**config.mk**
```make
export PLATFORM = ihp-sg13g2
export DESIGN_NAME = route_request_initiator
export DESIGN_NICKNAME = d
export VERILOG_FILES = /design/src/rtl/route_request_initiator.sv
export SDC_FILE = /design/constraint.sdc
export NUM_CORES = 1
export LEC_CHECK = 0
export BUFFER_PORTS_ARGS = -buffer_cell sg13g2_buf_2
export CORE_AREA = 18 18 81 84
export CTS_CLUSTER_DIAMETER = 50
export DETAILED_ROUTE_END_ITERATION = 12
export DIE_AREA = 0 0 99 102
export HOLD_SLACK_MARGIN = 0.06
export SLEW_MARGIN = 20
export SYNTH_ARGS = -nofsm -noshare
export SYNTH_HDL_FRONTEND = slang
export SYNTH_SLANG_ARGS = --single-unit
export TNS_END_PERCENT = 100
```
**constraint.sdc**
```tcl
create_clock -name clk -period 1 [get_ports clk]
set_input_delay 0.15 -clock clk [delete_from_list [all_inputs] [get_ports clk]]
set_output_delay 0.15 -clock clk [all_outputs]
set_load 0.005 [all_outputs]
```
**src/rtl/route_request_initiator.sv**
```systemverilog
// route_request_initiator
//
// Per-input-port initiator for the switch-control reservation protocol. It
// sits between the input flit buffer and the crossbar. For every packet it
// decodes the route field of the head flit, requests that output port, waits
// for the one-cycle grant pulse, streams flits while the switch holds the
// path, and after the tail flit pulses routeRelieve to free the output.
//
// Flit types (top two bits of a flit):
//   2'b01 HEAD, 2'b00 BODY, 2'b10 TAIL, 2'b11 HEAD_TAIL (single-flit packet)
//
// Ports:
//   clk                      clock
//   rst                      asynchronous reset, active low
//   in_flit / in_valid       flit from the input buffer
//   in_ready                 flit consumed when in_valid & in_ready
//   out_flit / out_valid     flit towards the crossbar input
//   out_ready                downstream can accept
//   routeReserveRequestValid reservation request active
//   routeReserveRequest      requested output port
//   routeReserveStatus       one-cycle grant pulse from switch control
//   PortReserved             path currently held by switch control
//   routeRelieve             one-cycle path release
//   protocol_error           sticky framing-error flag
//
// Optional build macro ROUTE_STATS_EN adds two saturating statistics outputs:
//   pkt_count   [15:0]  packets relieved
//   wait_cycles [15:0]  cycles spent waiting for a grant
module route_request_initiator #(
  parameter int DATA_WIDTH    = 8,
  parameter int REQUEST_WIDTH = 2,
  parameter int MAX_FLITS     = 16
) (
  input  logic                     clk,
  input  logic                     rst,
  input  logic [DATA_WIDTH-1:0]    in_flit,
  input  logic                     in_valid,
  output logic                     in_ready,
  output logic [DATA_WIDTH-1:0]    out_flit,
  output logic                     out_valid,
  input  logic                     out_ready,
  output logic                     routeReserveRequestValid,
  output logic [REQUEST_WIDTH-1:0] routeReserveRequest,
  input  logic                     routeReserveStatus,
  input  logic                     PortReserved,
  output logic                     routeRelieve,
  output logic                     protocol_error
`ifdef ROUTE_STATS_EN
  ,
  output logic [15:0]              pkt_count,
  output logic [15:0]              wait_cycles
`endif
);

  localparam int CountWidth = $clog2(MAX_FLITS + 1);
  localparam logic [CountWidth-1:0] MaxCount = CountWidth'(MAX_FLITS);
  localparam logic [1:0] TypeHead = 2'b01;

  typedef enum logic [1:0] {
    Idle,
    WaitGrant,
    Stream,
    Relieve
  } stateType;

  stateType                 state, stateNext;
  logic [REQUEST_WIDTH-1:0] routeQ, routeNext;
  logic [CountWidth-1:0]    flitCount, flitCountNext;
  logic                     errorQ, errorNext;
  logic [1:0]               flitType;
  logic                     transfer;

  // Type encoding: bit 0 set means the flit opens a packet (HEAD, HEAD_TAIL),
  // bit 1 set means it closes one (TAIL, HEAD_TAIL).
  assign flitType       = in_flit[DATA_WIDTH-1 -: 2];
  assign protocol_error = errorQ;

  always_ff @(posedge clk or negedge rst) begin
    if (!rst) begin
      state     <= Idle;
      routeQ    <= '0;
      flitCount <= '0;
      errorQ    <= 1'b0;
    end else begin
      state     <= stateNext;
      routeQ    <= routeNext;
      flitCount <= flitCountNext;
      errorQ    <= errorNext;
    end
  end

  always_comb begin
    stateNext                = state;
    routeNext                = routeQ;
    flitCountNext            = flitCount;
    errorNext                = errorQ;
    in_ready                 = 1'b0;
    out_flit                 = '0;
    out_valid                = 1'b0;
    routeReserveRequestValid = 1'b0;
    routeReserveRequest      = '0;
    routeRelieve             = 1'b0;
    transfer                 = 1'b0;

    case (state)
      Idle: begin
        if (in_valid) begin
          if (flitType[0]) begin
            // Head stays in the buffer; it is forwarded once the path is held.
            routeNext = in_flit[REQUEST_WIDTH-1:0];
            stateNext = WaitGrant;
          end else begin
            // Orphan body/tail: drain it so the buffer cannot lock up. Gated
            // by rst so every output reads 0 while reset is held.
            in_ready  = rst;
            errorNext = 1'b1;
          end
        end
      end

      WaitGrant: begin
        routeReserveRequestValid = 1'b1;
        routeReserveRequest      = routeQ;
        if (routeReserveStatus) begin
          stateNext = Stream;
        end
      end

      Stream: begin
        routeReserveRequestValid = 1'b1;
        routeReserveRequest      = routeQ;
        out_flit                 = in_flit;
        out_valid                = in_valid & PortReserved;
        in_ready                 = out_ready & PortReserved;
        transfer                 = in_valid & in_ready;
        if (transfer) begin
          flitCountNext = flitCount + CountWidth'(1);
          // flitCount is zero only for the packet's own head flit.
          if (flitType == TypeHead && flitCount != '0) begin
            errorNext = 1'b1;
          end
          if (flitType[1]) begin
            stateNext = Relieve;
          end else if (flitCountNext == MaxCount) begin
            // Oversized packet: cut it here and release the output.
            errorNext = 1'b1;
            stateNext = Relieve;
          end
        end
      end

      Relieve: begin
        routeRelieve  = 1'b1;
        flitCountNext = '0;
        stateNext     = Idle;
      end

      default: begin
        stateNext = Idle;
      end
    endcase
  end

`ifdef ROUTE_STATS_EN
  logic [15:0] pktCountQ;
  logic [15:0] waitCyclesQ;

  always_ff @(posedge clk or negedge rst) begin
    if (!rst) begin
      pktCountQ   <= '0;
      waitCyclesQ <= '0;
    end else begin
      if (stateNext == Relieve && state != Relieve && pktCountQ != 16'hFFFF) begin
        pktCountQ <= pktCountQ + 16'd1;
      end
      if (state == WaitGrant && waitCyclesQ != 16'hFFFF) begin
        waitCyclesQ <= waitCyclesQ + 16'd1;
      end
    end
  end

  assign pkt_count   = pktCountQ;
  assign wait_cycles = waitCyclesQ;
`endif

endmodule

```
==> results.toml, run 1 <==
[run_status]
status = "finished, final reports clean"

[synthesis]
syn-cell-area_um2 = 1200
synthCells = 83
yosysWarnings = 1
synthesis.nets = 97
ys_ff_latch = 10
synth_area_per_cell_um2 = 14.5
synthDistinctLibCells = 22
ys_seq_area_frac = 0.407

[cells_and_area]
seqCellArea_um2 = 494
diodes = 0
fill_cells = 274
fin_util = 0.383
final_nets = 140
final_layout_size_suffix_gt1_frac = 0.298
multiInputGateArea_um2 = 635
area_growth_pct = 27.6

[global_routing]
grt_pass1_wl_mm = 4.37
antenna_found_initial = 0
grt_pass1_vias = 692
grt_start_max_net_pins = 9
grt_usage = 0.0393
globalRoute.totalOverflow = 0

[floorplanning]
die_y_um = 102
ios = 29
die_w_um = 99
core_area_um2 = 4010
taps = 0
start_util = 0.300
rows = 17
die_area_um2 = 10100

[sta]
period_share = 0.934
fin_skew_ns = 0.00301
setup_viol = 0
fmax_ghz = 1.07
drv_fanout = 0
rsz0062_at_grt = "true"
final_hold_viol_count = 0
slew_violations = 0
worstMarginPinSlew_ns = 0.227
min_period_ns = 0.934
slew_headroom = 0.910

[setup_path]
cp.buffers_inverters = 2
path_class = "reg2out"
cp_slowest_cell = "dfrbpq_2"
crit_path_max_fanout = 5
cp-end-kind = "output pin"
critPathMostFrequentCell = "buf_2"
crit_start = "state[1]$_DFFE_PN0P_"
critPathMaxStageDelay_ns = 0.22
start_kind = "flip-flop"
cp.required_ns = 0.85
critical_path.cell_chain = "nor2b_2 -> buf_2 -> and3_1 -> buf_2"
r2r_start = "flitCount[0]$_DFFE_PN0P_"
crit_arrival_ns = 0.78
critPathTopFamily = "simple AND/OR/NAND/NOR gates"

[clock_network]
clockBufferDepth = 2
clkSinkCount = 10
root_buffer = "buf_2"
cts_tree = "done"
cts_buffers = 3
htree_levels = 1
clk_latency_ns = 0.16
clk_pin_slew_ns = 0.05

[power]
power_leakage_nw = 160
pwr_density_cell_nw_per_um2 = 1050
ir_drop_uv = 5080
power_mw = 1.61

[drt]
wl_per_cell_um = 21.3
drcViolationCount = 0
routed_wl_mm = 2.64
antenna_left = 0
vias_per_cell = 5.55
dr_wl_metal3_mm = 1.00
drt_iter0_markers = 23
metal4_length_um = 25
firstDrtPassIters = 4
num_vias = 688
wl_metal2_mm = 1.62

[placed_design]
gp_congestion = 0.512
io_buffer_count = 28
dp_hpwl_mm = 2.27

[hold_path]
hold_path.class = "in2async"

[flow_run]
max-cap-violations = 0
==> final cells by class <==
type | count | share of cell area
multi-input combinational | 65 | 0.413
sequential | 10 | 0.321
timing repair buffer | 41 | 0.229
inverter | 5 | 0.0189
clock buffer | 3 | 0.0177
==> final timing paths <==
path                                                    to  cells past startpoint  slack (ns)
worst max-delay path                             out_valid                      4        0.07
worst min-delay path              flitCount[0]$_DFFE_PN0P_                      1        0.18
worst max register to register    flitCount[2]$_DFFE_PN0P_                      5        0.10
worst min register to register  protocol_error$_DFFE_PN0P_                      2        0.29
max in group asynchronous            routeQ[1]$_DFFE_PN0P_                      2        0.53
min in group clk                      state[1]$_DFFE_PN0P_                      3        0.18
==> synth_stat cells (all sizes together) <==
cell,number,area (um2)
nand2,7,50.8
a21oi,5,45.4
mux2,3,54.4
and3,1,12.7
inv,5,27.2
nor2,4,29.0
nand3b,1,12.7
nor2b,2,18.1
buf,3,56.2
nand2b,4,36.3
and4,1,14.5
dfrbpq,10,490
and2,12,109
nand4,1,10.9
nand3,4,36.3
or4,2,29.0
o21ai,11,99.8
a21o,2,25.4
nor3,3,27.2
a22oi,1,10.8
or2,1,9.07
==> registers in the layout (all words and copies together) (netlist names) <==
name / count
state: 2
routeQ: 2
protocol_error: 1
flitCount: 5
==> cell usage in the layout, fill, tap and decap left out, drive strengths merged, types with 2 or more instances in the layout <==
cell type / count
buf: 44
a21oi: 5
dfrbpq: 10
nand2b: 4
nor2: 4
o21ai: 11
inv: 5
nand3: 4
nand2: 7
nor3: 3
a21o: 2
or4: 2
mux2: 3
and2: 12
nor2b: 2
==> power by group <==
part / internal [mW] / total (mW) / switching (mW)
clock: 0.0595 / 0.133 / 0.0735
sequential: 0.711 / 0.783 / 0.0728
combinational: 0.355 / 0.697 / 0.342
total: 1.12 / 1.61 / 0.489
==> metal layers <==
| metal | up-vias | part of all wire | global-route usage |
|---|---|---|---|
| Metal2 | 303 | 0.61 | 0.111 |
| Metal1 | 375 | - | - |
| Metal4 | 0 | 0.0095 | 0 |
| Metal5 | - | 0 | 0 |
| Metal3 | 10 | 0.38 | 0.0520 |
==> cells by family (layout without fill, tap and decap cells) <==
kind of cell           Yosys count  in the layout  share of synthesized area
and+or+nand+nor                 43             43                      0.328
AOI/OAI and AO/OA               19             19                      0.151
DFF                             10             10                      0.407
buffers and inverters            8             49                     0.0693
muxes                            3              3                     0.0452
==> metrics by stage <==
| stage | hold slack, ns | std cells | instance area [um2] | setup TNS, ns | setup WS, ns |
|---|---|---|---|---|---|
| floorplan | 0.247 | 83 | 1200 | 0 | 0.158 |
| global placement | 0.274 | 118 | 1480 | 0 | 0.0910 |
| detailed placement | 0.277 | 118 | 1480 | 0 | 0.0433 |
| CTS | 0.172 | 121 | 1510 | -0.00597 | -0.00597 |
| global route | 0.166 | 124 | 1540 | -0.0173 | -0.0138 |
| finish | 0.181 | 124 | 1540 | 0 | 0.0655 |
==> timing repair <==
| item | 4_1_cts | 5_1_grt |
|---|---|---|
| gates resized for setup | 4 | 2 |
| pin swaps | 0 | 1 |
| hold buffers | 0 | 0 |
| setup buffers | 0 | 3 |
| endpoints found under the setup margin | 9 | 14 |
Power figures use the tool's default switching activity.
==> run 2, diff against run 1 <==
--- a/config.mk
+++ b/config.mk
@@ -7,3 +7,3 @@
 export LEC_CHECK = 0
-export BUFFER_PORTS_ARGS = -buffer_cell sg13g2_buf_2
+export BUFFER_PORTS_ARGS = -buffer_cell sg13g2_buf_4
 export CORE_AREA = 18 18 81 84
==> constraint.sdc (replaced) <==
create_clock -name clk -period 1 [get_ports clk]
set_input_delay 0 -clock clk [delete_from_list [all_inputs] [get_ports clk]]
set_output_delay 0 -clock clk [all_outputs]
set_load 0.005 [all_outputs]
==> results.toml, run 2 (synthesis gave the netlist of run 1 again) <==
[setup_path]
start_kind = "flip-flop"
crit_arrival_ns = 0.97
r2r-end = "flitCount[4]$_DFFE_PN0P_"
path_depth = 4
rrSetupSlack_ns = 0.07
cp-end-kind = "flip-flop"
critPathMaxStageDelay_ns = 0.25
reg2reg_depth = 4
worstSetupEndpoint = "flitCount[4]$_DFFE_PN0P_"
cp_slowest_cell = "dfrbpq_1"
cp.required_ns = 1.04
path_class = "reg2reg"
crit_start = "flitCount[0]$_DFFE_PN0P_"
r2r_start = "flitCount[0]$_DFFE_PN0P_"
critical_path.cell_chain = "nand4_1 -> or4_1 -> a21o_1 -> o21ai_1"
crit_path_max_fanout = 7
cp.buffers_inverters = 0
critPathTopFamily = "simple AND/OR/NAND/NOR gates"

[clock_network]
clockBufferDepth = 2
htree_levels = 1
clk_pin_slew_ns = 0.06
clk_latency_ns = 0.16
clkSinkCount = 10
cts_setup_buffers = 0
cts_tree = "done"
cts_buffers = 3
root_buffer = "buf_2"

[cells_and_area]
largest_reg_flops = 5
reg.largest.list = "flitCount (5), routeQ (2), state (2)"
area_growth_pct = 42.5
final_nets = 137
regMostFlops = "flitCount"
final_common_cell = "buf_4"
diodes = 0
final_layout_size_suffix_gt1_frac = 0.306
final_cell_mix = "buf_4, and2_1, o21ai_1, dfrbpq_1, nand2_1"
fin_util = 0.428

[floorplanning]
ios = 29
die_area_um2 = 10100
rows = 17
start_util = 0.300
die_w_um = 99
taps = 0
core_area_um2 = 4010
die_y_um = 102

[power]
power_mw = 1.67
power_leakage_nw = 154
pwr_density_cell_nw_per_um2 = 974
ir_drop_uv = 8290

[sta]
slew_violations = 0
final_hold_viol_count = 0
whs_ns = 0.0902
worstMarginPinSlew_ns = 0.243
min_period_ns = 0.935
setup_viol = 0
period_share = 0.935
drv_fanout = 0
fin_skew_ns = 0.000406
slew_headroom = 0.903
rsz0062_at_grt = "false"
setup_tns_ns = 0
fmax_ghz = 1.07

[placed_design]
dp_hpwl_mm = 2.20
io_buffer_count = 28
gp_congestion = 0.501

[drt]
drcViolationCount = 0
num_vias = 675
routed_wl_mm = 2.68
antenna_left = 0
wl_per_cell_um = 22.1
drt_iter0_markers = 70
vias_per_cell = 5.58
firstDrtPassIters = 3

[hold_path]
hold_path.class = "in2reg"

[global_routing]
grt_pass1_vias = 690
grt_usage = 0.0405
grt_start_max_net_pins = 9
globalRoute.totalOverflow = 0
antenna_found_initial = 0
grt_pass1_wl_mm = 4.37

[flow_run]
max-cap-violations = 0

[run_status]
status = "finished, final reports clean"
## run 2: cell types whose count changed in the layout (fill, tap and decap cells not counted)
cell           previous run  this run
buf_2                    33         5
buf_4                     0        28
buf_1                    11         3
dlygate4sd3_1             0         5
inv_2                     1         0
inv_4                     0         1
## run 2: stage by stage
step / instance area, um2 / instances / setup WS, ns
5_1_grt: 1720 / 121 / 0.00121
4_1_cts: 1710 / 121 / 0.0164
3_5_place_dp: 1590 / 113 / 0.0863
2_1_floorplan: 1200 / 83 / 0.158
3_3_place_gp: 1590 / 113 / 0.108
6_report: 1720 / 121 / 0.0652
## run 2: how the worst min path moves through the flow
| stage | from | endpoint | slack [ns] | cells past startpoint |
|---|---|---|---|---|
| after global routing | in_flit[7] | protocol_error$_DFFE_PN0P_ | 0.10 | 4 |
| after global placement | rst | flitCount[1]$_DFFE_PN0P_ | 0.19 | 1 |
| after floorplan | in_flit[0] | out_flit[0] | 0.06 | 1 |
| after CTS | in_flit[7] | state[0]$_DFFE_PN0P_ | 0.08 | 3 |
| after detailed placement | rst | flitCount[1]$_DFFE_PN0P_ | 0.19 | 1 |
| final | in_flit[7] | state[0]$_DFFE_PN0P_ | 0.09 | 3 |
## run 2: worst min-delay path: stages
cell,delay [ns]
buf_4,0.07
nor3_1,0.04
o21ai_1,0.08
## run 2: layout make-up
class	count	area, um2
Fill cell	255	2290
Multi-Input combinational cell	65	635
Timing Repair Buffer	38	528
Sequential cell	10	494
Inverter	5	32.7
Clock buffer	3	27.2
## run 2: metal layers
metal | global-route usage | vias up | wire (um)
Metal4 | 0 | 0 | 31
Metal3 | 0.0561 | 4 | 1050
Metal1 | - | 371 | -
Metal2 | 0.111 | 300 | 1600
Metal5 | 0 | - | 0
## run 2: what timing repair did
| action | in CTS | in global routing |
|---|---|---|
| gates cloned | 0 | 0 |
| hold buffers | 5 | 0 |
| hold endpoints to repair | 7 | 0 |
| setup endpoints to repair | 10 | 10 |
| gates resized for setup | 3 | 4 |
## run 2: report_power, final
part,internal [mW],switching [mW]
Clock,0.0597,0.0813
Sequential,0.711,0.106
Combinational,0.407,0.306
